File: config.mk
export PLATFORM = ihp-sg13g2
export DESIGN_NAME = clk_gen_step
export DESIGN_NICKNAME = d
export VERILOG_FILES = /design/src/rtl/clk_gen_step.sv
export SDC_FILE = /design/constraint.sdc
export NUM_CORES = 1
export LEC_CHECK = 0
export BUFFER_PORTS_ARGS = -buffer_cell sg13g2_buf_1
export CAP_MARGIN = 20
export CORE_UTILIZATION = 45
export DETAILED_ROUTE_END_ITERATION = 16
export PLACE_DENSITY = 0.66
export SLEW_MARGIN = 20
export SYNTH_ARGS = -nofsm -noshare
export SYNTH_HDL_FRONTEND = slang
export SYNTH_SLANG_ARGS = --single-unit
File: constraint.sdc
create_clock -name clk -period 1.5 [get_ports clk]
set_input_delay 0.3 -clock clk [delete_from_list [all_inputs] [get_ports clk]]
set_output_delay 0.3 -clock clk [all_outputs]
set_load 0.01 [all_outputs]
File: src/rtl/clk_gen_step.sv
// Board clock generator for the multi-cycle CPU.
// A free-running divide counter feeds a registered, glitch-free CPU clock.
// The CPU clock has four modes: fast tap, slow tap, debounced single-step and hold.
// It also produces a rising-edge tick and a count of CPU clock cycles.
module clk_gen_step #(
    parameter int WIDTH     = 32,
    parameter int FAST_BIT  = 1,
    parameter int SLOW_BIT  = 24,
    parameter int DB_CYCLES = 1000000,
    parameter int STEP_HI   = 4,
    parameter int CNT_W     = 32
) (
    input  logic             clk,
    input  logic             rst,
    input  logic [1:0]       mode,
    input  logic             step_btn,
    output logic [WIDTH-1:0] clkdiv,
    output logic             Clk_CPU,
    output logic             cpu_tick,
    output logic [CNT_W-1:0] cpu_cycles,
    output logic [1:0]       mode_act
);

    localparam int DB_W = $clog2(DB_CYCLES + 1);
    localparam int SW   = $clog2(STEP_HI + 1);

    typedef enum logic [1:0] {
        MODE_FAST = 2'b00,
        MODE_SLOW = 2'b01,
        MODE_STEP = 2'b10,
        MODE_HOLD = 2'b11
    } mode_e;

    logic [WIDTH-1:0] clkdiv_q, clkdiv_d;
    logic             clkCpu_q, clkCpu_d;
    logic             clkCpuPrev_q;
    logic [CNT_W-1:0] cpuCycles_q, cpuCycles_d;
    mode_e            modeAct_q, modeAct_d;
    logic             sync1_q, sync2_q;
    logic             db_q, db_d;
    logic [DB_W-1:0]  dbCnt_q, dbCnt_d;
    logic [SW-1:0]    stepCnt_q, stepCnt_d;
    logic             dbRise;

    // Next-state logic: divider, deferred mode load, debounce, step pulse and CPU clock select
    always_comb begin
        clkdiv_d    = clkdiv_q + WIDTH'(1);
        modeAct_d   = modeAct_q;
        db_d        = db_q;
        dbCnt_d     = dbCnt_q;
        dbRise      = 1'b0;
        stepCnt_d   = stepCnt_q;
        clkCpu_d    = 1'b0;
        cpuCycles_d = cpuCycles_q;

        if (!clkCpu_q) begin
            modeAct_d = mode_e'(mode);
        end

        if (sync2_q == db_q) begin
            dbCnt_d = '0;
        end else if (dbCnt_q == DB_W'(DB_CYCLES - 1)) begin
            db_d    = sync2_q;
            dbCnt_d = '0;
            dbRise  = sync2_q;
        end else begin
            dbCnt_d = dbCnt_q + DB_W'(1);
        end

        if (stepCnt_q != '0) begin
            stepCnt_d = stepCnt_q - SW'(1);
        end else if (dbRise && (modeAct_q == MODE_STEP)) begin
            stepCnt_d = SW'(STEP_HI);
        end

        case (modeAct_q)
            MODE_FAST: clkCpu_d = clkdiv_q[FAST_BIT];
            MODE_SLOW: clkCpu_d = clkdiv_q[SLOW_BIT];
            MODE_STEP: clkCpu_d = (stepCnt_q != '0);
            MODE_HOLD: clkCpu_d = 1'b0;
            default:   clkCpu_d = 1'b0;
        endcase

        if (clkCpu_d && !clkCpu_q) begin
            cpuCycles_d = cpuCycles_q + CNT_W'(1);
        end
    end

    // State registers with synchronous reset; reset also aborts any step pulse in flight
    always_ff @(posedge clk) begin
        if (rst) begin
            clkdiv_q     <= '0;
            clkCpu_q     <= 1'b0;
            clkCpuPrev_q <= 1'b0;
            cpuCycles_q  <= '0;
            modeAct_q    <= MODE_FAST;
            sync1_q      <= 1'b0;
            sync2_q      <= 1'b0;
            db_q         <= 1'b0;
            dbCnt_q      <= '0;
            stepCnt_q    <= '0;
        end else begin
            clkdiv_q     <= clkdiv_d;
            clkCpu_q     <= clkCpu_d;
            clkCpuPrev_q <= clkCpu_q;
            cpuCycles_q  <= cpuCycles_d;
            modeAct_q    <= modeAct_d;
            sync1_q      <= step_btn;
            sync2_q      <= sync1_q;
            db_q         <= db_d;
            dbCnt_q      <= dbCnt_d;
            stepCnt_q    <= stepCnt_d;
        end
    end

    assign clkdiv     = clkdiv_q;
    assign Clk_CPU    = clkCpu_q;
    assign cpu_tick   = clkCpu_q & ~clkCpuPrev_q;
    assign cpu_cycles = cpuCycles_q;
    assign mode_act   = modeAct_q;

endmodule
File: ihp-sg13g2_excerpts/config.mk
# Excerpt of ihp-sg13g2/config.mk
# The design's config.mk overrides what is set with ?=.
export DONT_USE_CELLS += \
sg13g2_lgcp_1 \
sg13g2_sighold \
sg13g2_slgcp_1 \
sg13g2_dfrbp_2
export IO_PLACER_V ?= Metal2
export IO_PLACER_H ?= Metal3
export MIN_ROUTING_LAYER    ?= Metal2
export MAX_ROUTING_LAYER    ?= Metal5
File: ihp-sg13g2_excerpts/tech.lef
# Excerpt of ihp-sg13g2/lef/sg13g2_tech.lef
LAYER Metal2
  TYPE ROUTING ;
  DIRECTION VERTICAL ;
  PITCH 0.48 ;
  WIDTH 0.20 ;
END Metal2
LAYER Metal3
  TYPE ROUTING ;
  DIRECTION HORIZONTAL ;
  PITCH 0.42 ;
  WIDTH 0.20 ;
END Metal3
LAYER Metal4
  TYPE ROUTING ;
  DIRECTION VERTICAL ;
  PITCH 0.48 ;
  WIDTH 0.20 ;
END Metal4
LAYER Metal5
  TYPE ROUTING ;
  DIRECTION HORIZONTAL ;
  PITCH 0.42 ;
  WIDTH 0.20 ;
END Metal5
# Excerpt of ihp-sg13g2/lef/sg13g2_stdcell.lef
SITE CoreSite
  CLASS CORE ;
  SIZE 0.48 BY 3.78 ;
END CoreSite
File: ihp-sg13g2_excerpts/setRC.tcl
# Excerpt of ihp-sg13g2/setRC.tcl
# Resistance in kohm and capacitance in pF, per um of wire. Final timing uses extracted values instead.
set_layer_rc -layer Metal2 -resistance 2.53519E-03 -capacitance 1.69121E-04
set_layer_rc -layer Metal3 -resistance 1.54329E-03 -capacitance 1.82832E-04
set_layer_rc -layer Metal4 -resistance 6.31424E-04 -capacitance 1.66454E-04
set_layer_rc -layer Metal5 -resistance 6.84051E-04 -capacitance 8.57431E-05
set_wire_rc -signal -resistance 2.07259E-03 -capacitance 1.73072E-04
set_wire_rc -clock -resistance 2.48603E-03 -capacitance 1.44812E-04
File: ihp-sg13g2_excerpts/cells.lib
/* Parts of the Liberty data used for synthesis and timing (excerpt, values as in the source).
   Cells: for some kinds of gate, the type with the most instances after synthesis (run 1). Some
   cells of the worst setup path after synthesis (run 1) are included. Delay tables are given for
   some arcs of that path. Of an arc's conditions, only those that set its delay on the path are
   kept. Other cells, attributes and tables are omitted. */
/* ihp-sg13g2/lib/sg13g2_stdcell_typ_1p20V_25C.lib */
library (sg13g2_stdcell_typ_1p20V_25C) {
  delay_model : table_lookup;
  capacitive_load_unit (1,pf);
  leakage_power_unit : "1pW";
  time_unit : "1ns";
  voltage_unit : "1V";
  nom_temperature : 25;
  nom_voltage : 1.2;
  operating_conditions (sg13g2_stdcell_typ_1p20V_25C) {
    process : 1;
    temperature : 25;
    voltage : 1.2;
  }
  lu_table_template (TIMING_DELAY_7x7ds1) {
    variable_1 : input_net_transition;
    variable_2 : total_output_net_capacitance;
  }
  cell (sg13g2_dfrbpq_1) {
    area : 48.9888;
    cell_leakage_power : 510.516;
    pin (Q) {
      direction : "output";
      function : "IQ";
    }
    pin (CLK) {
      direction : "input";
      capacitance : 0.00276968;
    }
    pin (D) {
      direction : "input";
      capacitance : 0.00141962;
    }
    pin (RESET_B) {
      direction : "input";
      capacitance : 0.00508666;
    }
    ff (IQ,IQN) {
      clear : "RESET_B'";
      clocked_on : "CLK";
      next_state : "D";
    }
  }
  cell (sg13g2_mux2_1) {
    area : 18.144;
    cell_leakage_power : 246.339;
    pin (X) {
      direction : "output";
      function : "(!S*A0)+(S*A1)";
      timing () {
        related_pin : "S";
        timing_sense : negative_unate;
        timing_type : combinational;
        when : "(A0 * !A1)";
        cell_fall (TIMING_DELAY_7x7ds1) {
          index_1 ("0.0186, 0.0966, 0.174, 0.3294, 0.6408, 1.263, 2.5074");
          index_2 ("0.001, 0.0234, 0.039, 0.0648, 0.108, 0.18, 0.3");
          values ( \
            "0.138607, 0.204684, 0.240811, 0.299048, 0.395457, 0.555442, 0.821987", \
            "0.171992, 0.237997, 0.274246, 0.332492, 0.428918, 0.58914, 0.855724", \
            "0.193266, 0.259153, 0.295551, 0.353757, 0.450214, 0.610351, 0.876965", \
            "0.223782, 0.289763, 0.326061, 0.384371, 0.480781, 0.640974, 0.90745", \
            "0.268417, 0.334422, 0.370815, 0.429111, 0.525507, 0.685743, 0.952196", \
            "0.330238, 0.396961, 0.433315, 0.491585, 0.588106, 0.748273, 1.01484", \
            "0.412935, 0.481315, 0.517845, 0.576458, 0.672935, 0.833431, 1.0999" \
          );
        }
      }
    }
    pin (A0) {
      direction : "input";
      capacitance : 0.00278055;
    }
    pin (A1) {
      direction : "input";
      capacitance : 0.00288461;
    }
    pin (S) {
      direction : "input";
      capacitance : 0.00505031;
    }
  }
  cell (sg13g2_nand2_1) {
    area : 7.2576;
    cell_leakage_power : 81.2456;
    pin (Y) {
      direction : "output";
      function : "!(A*B)";
    }
    pin (A) {
      direction : "input";
      capacitance : 0.00288593;
    }
    pin (B) {
      direction : "input";
      capacitance : 0.00297812;
    }
  }
  cell (sg13g2_nand3_1) {
    area : 9.072;
    pin (Y) {
      direction : "output";
      function : "!(A*B*C)";
      timing () {
        related_pin : "B";
        timing_sense : negative_unate;
        timing_type : combinational;
        cell_fall (TIMING_DELAY_7x7ds1) {
          index_1 ("0.0186, 0.0966, 0.174, 0.3294, 0.6408, 1.263, 2.5074");
          index_2 ("0.001, 0.0234, 0.039, 0.0648, 0.108, 0.18, 0.3");
          values ( \
            "0.0533148, 0.188643, 0.281644, 0.435409, 0.692412, 1.12095, 1.83511", \
            "0.0793009, 0.223065, 0.316535, 0.470481, 0.727995, 1.15692, 1.87092", \
            "0.0964369, 0.254611, 0.349713, 0.504202, 0.761771, 1.19054, 1.9057", \
            "0.119542, 0.308527, 0.411013, 0.569884, 0.82877, 1.25777, 1.97299", \
            "0.151558, 0.395689, 0.514605, 0.689952, 0.960926, 1.39386, 2.10871", \
            "0.19783, 0.52577, 0.675432, 0.886294, 1.19177, 1.65365, 2.38264", \
            "0.268195, 0.709684, 0.911292, 1.18024, 1.55747, 2.09096, 2.88425" \
          );
        }
      }
    }
    pin (A) {
      direction : "input";
      capacitance : 0.00287977;
    }
    pin (B) {
      direction : "input";
      capacitance : 0.00300949;
    }
    pin (C) {
      direction : "input";
      capacitance : 0.00297917;
    }
  }
  cell (sg13g2_nor2_1) {
    area : 7.2576;
    cell_leakage_power : 82.9235;
    pin (Y) {
      direction : "output";
      function : "!(A+B)";
    }
    pin (A) {
      direction : "input";
      capacitance : 0.00304068;
    }
    pin (B) {
      direction : "input";
      capacitance : 0.00291906;
    }
  }
  cell (sg13g2_nor3_2) {
    area : 16.3296;
    pin (Y) {
      direction : "output";
      function : "!(A+B+C)";
      timing () {
        related_pin : "B";
        timing_sense : negative_unate;
        timing_type : combinational;
        cell_rise (TIMING_DELAY_7x7ds1) {
          index_1 ("0.0186, 0.0966, 0.174, 0.3294, 0.6408, 1.263, 2.5074");
          index_2 ("0.001, 0.0468, 0.078, 0.1296, 0.216, 0.36, 0.6");
          values ( \
            "0.0646975, 0.269395, 0.406645, 0.633352, 1.01275, 1.64505, 2.69874", \
            "0.0892436, 0.298488, 0.43628, 0.663492, 1.04352, 1.67575, 2.72967", \
            "0.103805, 0.324675, 0.46273, 0.689967, 1.07028, 1.70316, 2.75697", \
            "0.121817, 0.374676, 0.516109, 0.744561, 1.12484, 1.75806, 2.81241", \
            "0.144463, 0.459076, 0.61494, 0.853322, 1.23753, 1.87139, 2.92623", \
            "0.178861, 0.584793, 0.771326, 1.04058, 1.44919, 2.09473, 3.1501", \
            "0.233236, 0.762208, 1.00207, 1.33103, 1.8054, 2.50736, 3.5984" \
          );
        }
      }
    }
    pin (A) {
      direction : "input";
      capacitance : 0.00575969;
    }
    pin (B) {
      direction : "input";
      capacitance : 0.0057518;
    }
    pin (C) {
      direction : "input";
      capacitance : 0.00557185;
    }
  }
  cell (sg13g2_xor2_1) {
    area : 14.5152;
    cell_leakage_power : 184.817;
    pin (X) {
      direction : "output";
      function : "(A^B)";
    }
    pin (A) {
      direction : "input";
      capacitance : 0.00574527;
    }
    pin (B) {
      direction : "input";
      capacitance : 0.00513561;
    }
  }
}
# --- After elaboration in Yosys (flattened, before gate mapping) ---
# Index checks and enable logic that the tools add are counted.
# W data, S select, Z words.
totals:
  reg_bits: 94
  latch_bits: 0
  ramBits: 0
  mem_bits_ro: 0
  in_bits: 5
  elab_cells: 35
  n_memories: 0
classes:
  addsub: 4
  n_mul: 0
  div: 0
  order_cmp: 0
  n_eq_ne: 5
  shifts: 0
  n_mux: 5
  bitwise_logic: 3
  n_reduce_logical: 8
op_table:
  columns: ["operator", "n"]
  rows:
  - ["$add A32 B1 Y32 const B", 2]
  - ["$add A20 B1 Y20 const B", 1]
  - ["$eq A20 B20 Y1 const B", 1]
  - ["$mux W3", 2]
  - ["$eq A2 B2 Y1 const B", 2]
  - ["$pmux W1 S4", 1]
  - ["$reduce_bool A3 Y1", 1]
  - ["$reduce_or A3 Y1", 1]
  - ["$sub A3 B1 Y3 const B", 1]
  - ["$eq A2 B1 Y1 const B", 1]
  - ["$logic_and A1 B1 Y1", 2]
  - ["$logic_not A2 Y1", 1]
  - ["$mux W1", 2]
  - ["$not A1 Y1", 2]
  - ["$reduce_and A2 Y1", 1]
  - ["$reduce_bool A2 Y1", 1]
  - ["$and A1 B1 Y1", 1]
  - ["$eq A1 B1 Y1", 1]
  - ["$logic_not A1 Y1", 1]

# --- Logic depth before layout (Yosys ltp) ---
# Gate-level depths: netlist (run 1).
logic_depth:
  depth_word: 6
  depth_mapped: 8
  mapped_depth_nobuf: 5

# --- Least setup slack after synthesis (run 1) ---
# No wires, ideal clock.
synth_timing:
  path_type: "reg-to-reg"
  from: "reg cpuCycles_q[3], in the netlist cpu_cycles[3]"
  to: "reg cpuCycles_q[19], in the netlist cpu_cycles[19]"
  setup_ns: 0.122
  arrival_time_ns: 1.126
  slack_ns: 0.252
  path_stages_with_launch: 9
  n_path_buf: 3
  path_cell_list: "dfrbpq_1 nand3_1 buf_4 nor3_2 nand4_1 buf_4 buf_16 nor3_2 mux2_1"
synth_between:
  elab_chain_cells: 1
synth_rtl:
  columns: ["item", "line_no", "source"]
  rows:
  - ["start: declaration", "37", "logic [CNT_W-1:0] cpuCycles_q, cpuCycles_d;"]
  - ["start signal: assignment", "106", "cpuCycles_q <= cpuCycles_d;"]
  - ["$add A32 B1 Y32", "85", "cpuCycles_d = cpuCycles_q + CNT_W'(1);"]
# Every way passes these cells.
# A chain may end at the register's enable or synchronous reset.

# --- Worst setup path in the final report (run 1) ---
layout_timing:
  from: "reg cpuCycles_q[6], in the netlist cpu_cycles[6]"
  to: "reg cpuCycles_q[25], in the netlist cpu_cycles[25]"
# The elaborated chain is that of the path after synthesis.

# --- Use of the excerpt's cells after synthesis (run 1) ---
synth_cell_usage:
  columns: ["cell", "n", "area_um2"]
  rows:
  - ["dfrbpq_1", 94, 4604.9]
  - ["nor2_1", 84, 609.6]
  - ["xor2_1", 29, 420.9]
  - ["nand2_1", 26, 188.7]
  - ["mux2_1", 24, 435.5]
  - ["nand3_1", 24, 217.7]
  - ["nor3_2", 12, 196.0]
  - ["types not in the excerpt (28)", 214, 2369.6]
  - ["all cells", 507, 9043.0]

# --- Cell delays on the worst setup path before layout (run 1) ---
# No wires, ideal clock.
synth_launch:
  path_type: "reg-to-reg"
  launch_clk_at_ns: 0.0000
synth_path_arcs:
  columns: ["cell", "arc", "edge_in_out", "input_transition_ns", "load_cap_pF", "cell_delay_ns", "out_arrival_ns"]
  rows:
  - ["dfrbpq_1", "CLK to Q", "rise to rise", 0.0000, 0.0221, 0.2086, 0.2086]
  - ["nand3_1", "B to Y", "rise to fall", 0.0980, 0.0036, 0.0960, 0.3046]
  - ["buf_4", "A to X", "fall to fall", 0.0652, 0.0231, 0.1003, 0.4049]
  - ["nor3_2", "B to Y", "fall to rise", 0.0339, 0.0094, 0.1071, 0.5119]
  - ["nand4_1", "C to Y", "rise to fall", 0.1087, 0.0036, 0.1285, 0.6404]
  - ["buf_4", "A to X", "fall to fall", 0.0861, 0.0598, 0.1361, 0.7765]
  - ["buf_16", "A to X", "fall to fall", 0.0604, 0.0511, 0.0920, 0.8685]
  - ["nor3_2", "B to Y", "fall to rise", 0.0268, 0.0051, 0.0856, 0.9541]
  - ["mux2_1", "S to X", "rise to fall", 0.0931, 0.0014, 0.1718, 1.1259]
synth_capture:
  arrival_time_ns: 1.1259
  required_time_ns: 1.3782
  slack_ns: 0.2523

==> out/summary.txt, run 1 <==
Outcome -> complete, but fails checks
Failing checks -> max-fanout violations
Area of the multi-input gates -> 3910 µm²
Row cnt -> 37
Synth area leader -> dfrbpq_1
Wire length on Metal4 -> 299 µm
Initial detailed-routing violation count -> 119
Dominant synthesized flop cell -> dfrbpq_1
Post-synthesis cell count -> 507
CTS resizes -> 0
Final Instance Area -> 11000 µm²
Final setup viols -> 0
DR WL Metal3 -> 5980 µm
Num CTS Buffers -> 17
Initial antenna violation count -> 0
IO Port Bufs -> 72
Most frequent cell after synthesis -> dfrbpq_1
Post-Place Cell Area -> 10200 µm²
Core region area -> 19700 µm²
Slew Viols, Final -> 0
Clock Skew -> 0.00683 ns
Worst Reg2Reg Path Length in Cells -> 7
Final Hold Fails -> 0
Largest net degree at the start of global routing -> 17
Area of the die -> 31200 µm²
Seq cells post-synth -> 94
# diodes -> 0
Crit-path max FO -> 8
Static Leakage -> 0.597 µW
CTS sink cnt -> 94
Clk Latency, worst-skew pair -> 0.29 ns
DRC -> 0
Vias -> 3679
Worst setup startpoint -> cpu_cycles[6]$_SDFFE_PP0P_
CP Capture Point -> cpu_cycles[25]$_SDFFE_PP0P_
Flop2flop setup slack -> 0.14 ns
Crit-path cells -> nand3_1 > nor3_2 > nand4_1 > buf_4 > buf_4 > nor4_2 > mux2_1
Part of the Yosys area used for sequential elements -> 50.9%
Hold_buf cts -> 0
PD cells -> 537 nW/µm²
Synth top area cells -> dfrbpq_1, nor2_1, mux2_1, xor2_1, xnor2_1
Worst-path clk slew -> 0.03 ns
Clock root cell -> buf_8
Commonest cells post-synth -> dfrbpq_1, nor2_1, xor2_1
Wl on Metal2 -> 8470 µm
Post-route clock period utilization -> 90.8%
CP max-delay cell -> dfrbpq_1
CP peak stage delay -> 0.23 ns
Slew @ Worst Pin -> 0.308 ns
FILL cells -> 1084
H-tree Lvls -> 4
First-pass GRT wire length -> 24300 µm
Arrival time worst endpoint -> 1.54 ns
Clock tree buffer depth -> 2
Area grow syn2layout -> 21.2%
Post-synth top area share -> 50.9%
Initial Util -> 45.8%
Relative slew slack -> 87.7%
Fraction of layout cells with a size suffix above 1 -> 7.38%
CTS tree -> done
Max Cap Violations -> 0
Crit start category -> register
Crit Path Class -> reg2reg
Mapped cell area -> 9040 µm²
Worst IR Drop VDD -> 24.2 mV
Die Y -> 177 µm
Worst R2R Start -> cpu_cycles[6]$_SDFFE_PP0P_
Max-fanout violation count -> 1
Detailed Routing Iterations Pass 1 -> 4
Max Clock Freq -> 0.734 GHz
# nets final -> 710
Post-DR vias/cell -> 5.22
FF/Latch Area -> 4600 µm²
Worst R2R End -> cpu_cycles[25]$_SDFFE_PP0P_
Most used cell, CP -> buf_4
Routed Antenna Nets -> 0
RePlAce Congestion -> 0.502
Top Ports -> 73
Die width -> 177 µm
Synth cell types -> 35
HP Class -> in2reg
Detail Placement HPWL -> 11400 µm
Min Tclk post-route -> 1.36 ns
Grt ovf -> 0
Syn_area_per_cell -> 17.8 µm²
Wirelength per Cell -> 20.9 µm
RSZ-0062 raised after global routing -> no
Worst Hold Depth -> 2
Tap cells -> 0
Warnings from Yosys -> 1
Final TNS setup -> 0 ns
GRT Overall Usage -> 6.65%
Routed WL -> 14700 µm
Setup bufs post-CTS -> 0
Critical path required time -> 1.68 ns
CP Capture Type -> register
Number of global-route vias before repair -> 3927
power breakdown:
group	switching [µW]	internal [µW]	total (µW)
Combinational	79.4	34.0	113
Clock	744	1600	2340
Sequential	12.6	3410	3430
Total	837	5050	5880
worst min-delay path by stage:
| stage | start | to | slack [ns] |
|---|---|---|---|
| after global placement | sync1_q$_SDFF_PP0_ | sync2_q$_SDFF_PP0_ | 0.25 |
| after global routing | mode[1] | mode_act[1]$_SDFFE_PP0N_ | 0.17 |
| final | step_btn | sync1_q$_SDFF_PP0_ | 0.19 |
| after CTS | mode[1] | mode_act[1]$_SDFFE_PP0N_ | 0.17 |
| after detailed placement | sync1_q$_SDFF_PP0_ | sync2_q$_SDFF_PP0_ | 0.26 |
| after floorplan | sync1_q$_SDFF_PP0_ | sync2_q$_SDFF_PP0_ | 0.25 |
flip-flops by register name, indices dropped and copies added (netlist names):
signal        cells
sync2_q           1
clkdiv           32
db_q              1
sync1_q           1
stepCnt_q         3
Clk_CPU           1
dbCnt_q          20
mode_act          2
cpu_cycles       32
clkCpuPrev_q      1
area by class of cell:
cell class                      instances  area share, %
Sequential cell                        94           42.0
Multi-Input combinational cell        361           35.7
Timing Repair Buffer                  117           8.10
Clock buffer                           17           6.84
Tie cell                               94           6.23
Inverter                               20          0.994
Clock inverter                          2         0.0994
routing by layer:
metal   vias to the layer above  global-route usage (%)  part of all wire (%)
Metal1                     2079                       -                     -
Metal2                     1558                    17.6                    57
Metal3                       42                    9.87                    41
Metal4                        0                  0.0145                   2.0
Metal5                        -                       0                     0
logic make-up after synthesis:
group | Yosys count | synth area share, %
and+or+nand+nor | 257 | 27.4
DFF | 94 | 50.9
buffers and inverters | 51 | 5.72
xor gates and xnor gates | 48 | 7.70
AOI/OAI and AO/OA | 32 | 3.31
muxes | 24 | 4.82
other | 1 | 0.0803
worst max-delay path: cells and delay by family, from the launching register on:
family	cells	cell delay, ns
AND/OR/NAND/NOR	4	0.60
buffers and inverters	2	0.23
multiplexers	1	0.19
flip-flops	1	0.23
stage by stage:
step                      total power (µW)  setup slack (ns)  instances  hold WS [ns]  utilization, %
after detailed placement              3570             0.138        686         0.261            51.7
final                                 5880             0.138        705         0.192            55.5
after global routing                  6040            0.0208        705         0.175            55.5
after global placement                3570             0.168        686         0.250            51.7
after CTS                             5930             0.122        705         0.170            55.5
after floorplan                       3540             0.252        600         0.246               -
placed cells by master, fill, tap and decap left out, drive strengths merged:
cell	count
a21oi	16
nor2	84
nor2b	25
nand2	26
and2	9
xor2	29
nor3	23
nand3b	1
and4	2
mux2	24
and3	4
buf	134
xnor2	19
nand2b	6
nand3	24
dfrbpq	94
or4	1
inv	22
nor4	14
nand4	23
a21o	1
or3	11
or2	4
o21ai	15
tiehi	94
No activity file was read; power rests on OpenSTA's default activity.
==> run 2: changes to the inputs <==
--- a/config.mk
+++ b/config.mk
@@ -9,7 +9,9 @@
 export CAP_MARGIN = 20
 export CORE_UTILIZATION = 45
 export DETAILED_ROUTE_END_ITERATION = 16
+export GPL_TIMING_DRIVEN = 1
 export PLACE_DENSITY = 0.66
+export RECOVER_POWER = 50
 export SLEW_MARGIN = 20
 export SYNTH_ARGS = -nofsm -noshare
 export SYNTH_HDL_FRONTEND = slang
==> run 2 against run 1 <==
Net effect: clock skew fell by 0.00089 ns; the run still ends with max-fanout violations unresolved; critical endpoint is now cpu_cycles[23]$_SDFFE_PP0P_; critical path type unchanged; combinational power about the same; sequential power about the same; sequential cell count unchanged.
==> out/summary.txt, run 2 (synthesized netlist as in run 1, its figures left out) <==
Crit Path Class -> reg2reg
Worst R2R End -> cpu_cycles[23]$_SDFFE_PP0P_
Post-Place Cell Area -> 10200 µm² (unchanged)
Worst Reg2Reg Path Length in Cells -> 7 (unchanged)
Most frequent cells in the layout -> buf_1, dfrbpq_1, tiehi, nor2_1, xor2_1
Static Leakage -> 0.596 µW (about the same)
IO Port Bufs -> 72 (unchanged)
Crit-path max FO -> 5 (-3)
Clock root cell -> buf_8
Final Instance Area -> 11000 µm² (about the same)
CTS tree -> done
Critical path required time -> 1.68 ns (about the same)
Tap cells -> 0 (unchanged)
Row cnt -> 37 (unchanged)
# diodes -> 0 (unchanged)
H-tree Lvls -> 4 (unchanged)
Die Y -> 177 µm (unchanged)
Top Ports -> 73 (unchanged)
CP peak stage delay -> 0.23 ns (about the same)
Slew @ Worst Pin -> 0.307 ns (-0.00112 ns)
CP Capture Type -> register
FILL cells -> 1086 (+0.18%)
Core region area -> 19700 µm² (unchanged)
Number of global-route vias before repair -> 3927 (unchanged)
Initial detailed-routing violation count -> 121 (+1.7%)
Post-route clock period utilization -> 90.5% (-0.32 points)
Routed Antenna Nets -> 0 (unchanged)
Max Cap Violations -> 0 (unchanged)
Vias -> 3677 (-0.054%)
Crit start category -> register
Post-DR vias/cell -> 5.22 (about the same)
# nets final -> 710 (unchanged)
Fraction of layout cells with a size suffix above 1 -> 7.09% (-0.28 points)
Arrival time worst endpoint -> 1.54 ns (about the same)
Crit-path cells -> nand3_1 > nor3_2 > nand4_1 > buf_4 > buf_1 > nor4_2 > mux2_1
Max-fanout violation count -> 1 (unchanged)
HP Class -> in2reg
DRC -> 0 (unchanged)
Wirelength per Cell -> 20.9 µm (-0.16%)
Die width -> 177 µm (unchanged)
CTS resizes -> 0 (unchanged)
Power Total -> 5890 µW (about the same)
Outcome -> complete, but fails checks
RePlAce Congestion -> 0.502 (unchanged)
First-pass GRT wire length -> 24300 µm (unchanged)
Failing checks -> max-fanout violations
Grt ovf -> 0 (unchanged)
Relative slew slack -> 87.8% (about the same)
Final Hold Fails -> 0 (unchanged)
Final TNS setup -> 0 ns (unchanged)
Num CTS Buffers -> 17 (unchanged)
Initial Util -> 45.8% (unchanged)
Hold_buf cts -> 0 (unchanged)
Commonest non-fill, non-tap cell in the layout -> buf_1
Min-Delay Endpoint -> sync1_q$_SDFF_PP0_
HP Start -> step_btn
Slew Viols, Final -> 0 (unchanged)
Clk Latency, worst-skew pair -> 0.29 ns (about the same)
Worst R2R Start -> cpu_cycles[6]$_SDFFE_PP0P_
Final core occ -> 55.5% (about the same)
Setup WS post-layout -> 0.143 ns (+0.00474 ns)
Final setup viols -> 0 (unchanged)
Largest net degree at the start of global routing -> 17 (unchanged)
Max Clock Freq -> 0.737 GHz (+0.35%)
Setup bufs post-CTS -> 0 (unchanged)
Worst-path clk slew -> 0.03 ns (about the same)
CP max-delay cell -> dfrbpq_1
Worst Hold Depth -> 2 (unchanged)
Clock Skew -> 0.00594 ns (-0.000893 ns)
Worst IR Drop VDD -> 24.2 mV (about the same)
Detail Placement HPWL -> 11400 µm (unchanged)
DP Worst Slack -> 0.138 ns (unchanged)
PD cells -> 537 nW/µm² (about the same)
Area of the die -> 31200 µm² (unchanged)
Min Tclk post-route -> 1.36 ns (-0.00474 ns)
Detailed Routing Iterations Pass 1 -> 4 (unchanged)
RSZ-0062 raised after global routing -> no
GRT Overall Usage -> 6.65% (unchanged)
Flop2flop setup slack -> 0.14 ns (about the same)
Routed WL -> 14700 µm (-0.16%)
Area grow syn2layout -> 21.1% (about the same)
Initial antenna violation count -> 0 (unchanged)
CTS sink cnt -> 94 (unchanged)
Clock tree buffer depth -> 2 (unchanged)
-- run 2: cell count changes in the layout (fill, tap and decap cells not counted) --
cell / delta
buf_1: +2
buf_2: -2
-- run 2: per-stage QoR --
step	hold slack [ns]	instances
finish	0.191	705
global route	0.177	705
CTS	0.170	705
detailed placement	0.261	686
global placement	0.250	686
floorplan	0.246	600
-- run 2: area by class of cell --
cell class | count | area, µm² | area share [%]
flip-flops and latches | 94 | 4600 | 42.0
tie cells | 94 | 682 | 6.23
clock inverters | 2 | 10.9 | 0.0994
inverters | 20 | 109 | 0.994
clock buffers | 17 | 749 | 6.84
repair buffers | 117 | 884 | 8.07
multi-input cells | 361 | 3910 | 35.7
-- run 2: where the power goes --
part / switching (µW) / total [µW] / internal, µW
sequential: 12.7 / 3430 / 3410
combinational: 79.4 / 113 / 33.3
clock: 747 / 2350 / 1600
-- run 2: worst max-delay path: cells and delay by family (launching register included) --
kind / cells / cell delay, ns
buffers and inverters: 2 / 0.23
DFF: 1 / 0.23
muxes: 1 / 0.19
and+or+nand+nor: 4 / 0.61
-- run 2: per-layer routing --
layer	wire length [µm]	vias up	GRT usage, %
Metal5	0	-	0
Metal4	209	0	0.0145
Metal3	5970	35	9.87
Metal2	8540	1562	17.6
Metal1	-	2080	-
-- run 2: worst max path at each step --
stage	from	slack [ns]	end	depth (start not counted)
floorplan	cpu_cycles[3]$_SDFFE_PP0P_	0.25	cpu_cycles[19]$_SDFFE_PP0P_	8
global placement	cpu_cycles[18]$_SDFFE_PP0P_	0.17	cpu_cycles[22]$_SDFFE_PP0P_	5
detailed placement	mode_act[1]$_SDFFE_PP0N_	0.14	cpu_cycles[25]$_SDFFE_PP0P_	7
CTS	mode_act[1]$_SDFFE_PP0N_	0.12	cpu_cycles[25]$_SDFFE_PP0P_	7
global route	dbCnt_q[0]$_SDFF_PP0_	0.02	dbCnt_q[19]$_SDFF_PP0_	6
finish	cpu_cycles[6]$_SDFFE_PP0P_	0.14	cpu_cycles[23]$_SDFFE_PP0P_	7
==> run 3: changes to the inputs <==
--- a/config.mk
+++ b/config.mk
@@ -7,10 +7,10 @@
 export LEC_CHECK = 0
 export BUFFER_PORTS_ARGS = -buffer_cell sg13g2_buf_1
 export CAP_MARGIN = 20
-export CORE_UTILIZATION = 45
+export CORE_UTILIZATION = 50
+export CTS_BUF_LIST = sg13g2_buf_16
 export DETAILED_ROUTE_END_ITERATION = 16
-export GPL_TIMING_DRIVEN = 1
-export PLACE_DENSITY = 0.66
+export PLACE_DENSITY = 0.72
 export RECOVER_POWER = 50
 export SLEW_MARGIN = 20
 export SYNTH_ARGS = -nofsm -noshare
==> run 3 against run 2 <==
Net effect: the flow still finishes with violations (max-fanout violations); routed wire length shrank 0.30%; final cell count shrank 0.43%; clock skew shrank 0.00080 ns; largest power group unchanged.
==> out/summary.txt, run 3 (synthesized netlist as in run 1, its figures left out) <==
Num CTS Buffers -> 17 (unchanged)
Arrival time worst endpoint -> 1.51 ns (-0.03 ns)
Clk pwr share -> 40.2% (+0.3 points)
Tap cells -> 0 (unchanged)
DR WL Metal3 -> 5870 µm (-1.7%)
P_int -> 5090 µW (+0.86%)
Top Ports -> 73 (unchanged)
Most frequent cells in the layout -> buf_1, dfrbpq_1, tiehi, nor2_1, xor2_1
Hold_buf cts -> 0 (unchanged)
Crit-path max FO -> 8 (+3)
Max-fanout violation count -> 1 (unchanged)
Relative slew slack -> 87.6% (-0.14 points)
Final TNS setup -> 0 ns (unchanged)
Outcome -> complete, but fails checks
GRT Overall Usage -> 7.25% (+0.60 points)
Wirelength per Cell -> 20.9 µm (+0.13%)
Routed Antenna Nets -> 0 (unchanged)
Commonest non-fill, non-tap cell in the layout -> buf_1
Min Tclk post-route -> 1.41 ns (+0.0560 ns)
Power Total -> 5920 µW (+0.66%)
CTS resizes -> 0 (unchanged)
Power share of the combinational group -> 1.9% (about the same)
Slew Viols, Final -> 0 (unchanged)
Clock Skew -> 0.00514 ns (-0.000802 ns)
PD cells -> 539 nW/µm² (+0.35%)
Sw Share -> 14.1% (-0.17 points)
Initial antenna violation count -> 0 (unchanged)
CP max-delay cell -> dfrbpq_1
Post-DR vias/cell -> 5.26 (+0.95%)
Wire length on Metal4 -> 125 µm (-40%)
Final setup viols -> 0 (unchanged)
FILL cells -> 915 (-16%)
Power share of the sequential group -> 57.9% (-0.3 points)
Initial detailed-routing violation count -> 159 (+31%)
Crit Path Class -> reg2reg
Fraction of layout cells with a size suffix above 1 -> 7.55% (+0.46 points)
Crit path max-delay family -> simple AND/OR/NAND/NOR gates
RePlAce Congestion -> 0.507 (+1.1%)
Crit-path cells -> nand3_1 > nor3_2 > nand4_1 > buf_4 > buf_4 > nor4_2 > mux2_1
Worst-path clk slew -> 0.03 ns (about the same)
NetSw -> 834 µW (-0.53%)
Number of global-route vias before repair -> 3870 (-1.5%)
CP Capture Type -> register
DRC -> 0 (unchanged)
Final Hold Fails -> 0 (unchanged)
Slew @ Worst Pin -> 0.310 ns (+0.00349 ns)
First-pass GRT wire length -> 24200 µm (-0.33%)
Failing checks -> max-fanout violations
Initial Util -> 51.0% (+5.2 points)
HP Class -> reg2reg
Core region area -> 17700 µm² (-10%)
H-tree Lvls -> 4 (unchanged)
DP Cell Count -> 683 (-0.44%)
CTS sink cnt -> 94 (unchanged)
Wl on Metal2 -> 8680 µm (+1.7%)
Most used cell, CP -> buf_4
Detail Placement HPWL -> 11400 µm (-0.49%)
Area grow syn2layout -> 21.5%
Die width -> 169 µm (-4.1%)
Worst IR Drop VDD -> 7.45 mV (-69%)
Max Cap Violations -> 0 (unchanged)
DP Worst Slack -> 0.0805 ns (-0.0574 ns)
Area of the die -> 28700 µm² (-8.1%)
Die Y -> 169 µm (-4.1%)
Routed WL -> 14700 µm (-0.30%)
Critical path required time -> 1.59 ns (-0.09 ns)
# diodes -> 0 (unchanged)
Static Leakage -> 0.475 µW (-20%)
Area of the multi-input gates -> 3910 µm² (unchanged)
CP peak stage delay -> 0.22 ns (about the same)
Clk Latency, worst-skew pair -> 0.21 ns (-0.08 ns)
Setup WS post-layout -> 0.0870 ns (-0.0560 ns)
Post-route clock period utilization -> 94.2% (+3.7 points)
Crit start category -> register
Detailed Routing Iterations Pass 1 -> 4 (unchanged)
IO Port Bufs -> 72 (unchanged)
Worst Path Buf+Inv -> 2 (unchanged)
Setup bufs post-CTS -> 0 (unchanged)
Vias -> 3696 (+0.52%)
RSZ-0062 raised after global routing -> no
Max Clock Freq -> 0.708 GHz (-4.0%)
Largest net degree at the start of global routing -> 17 (unchanged)
Grt ovf -> 0 (unchanged)
Final Non-Filler Cells -> 702 (-0.43%)
# nets final -> 707 (-0.42%)
Clock tree buffer depth -> 2 (unchanged)
Row cnt -> 35 (-5.4%)
CTS tree -> done
Clock root cell -> buf_16
FF/Latch Area -> 4600 µm² (unchanged)
## run 3: power groups by stage
stage,Combinational [µW],Clock [µW],Sequential [µW]
after floorplan,78.9,0,3460
after global placement,107,0,3460
after detailed placement,110,0,3460
after CTS,110,2420,3430
after global routing,128,2510,3430
final,112,2380,3430
## run 3: layout make-up
cell class	instances	share of cell area [%]
Sequential cell	94	41.9
Multi-Input combinational cell	361	35.6
Timing Repair Buffer	114	8.16
Clock buffer	17	7.02
Tie cell	94	6.21
Inverter	20	0.991
Clock inverter	2	0.0991
## run 3: metal layers
layer	up-vias	global-route usage, %	share of wire (%)
Metal1	2076	-	-
Metal2	1594	19.6	59
Metal3	26	10.5	40
Metal4	0	0	0.85
Metal5	-	0	0
## run 3: stage by stage
stage / hold slack, ns / instance area [µm²] / utilization [%]
2_1_floorplan: 0.246 / 9720 / -
3_3_place_gp: 0.252 / 10200 / 57.6
3_5_place_dp: 0.252 / 10200 / 57.6
4_1_cts: 0.259 / 11000 / 62.0
5_1_grt: 0.250 / 11000 / 62.0
6_report: 0.257 / 11000 / 62.0
## run 3: path summary, 6_finish.rpt
path	depth (start not counted)	startpoint	slack (ns)	to
worst max-delay path	7	cpu_cycles[3]$_SDFFE_PP0P_	0.09	cpu_cycles[24]$_SDFFE_PP0P_
worst min register to register	1	sync1_q$_SDFF_PP0_	0.26	sync2_q$_SDFF_PP0_
worst max register to register	7	cpu_cycles[3]$_SDFFE_PP0P_	0.09	cpu_cycles[24]$_SDFFE_PP0P_
worst min-delay path	1	sync1_q$_SDFF_PP0_	0.26	sync2_q$_SDFF_PP0_
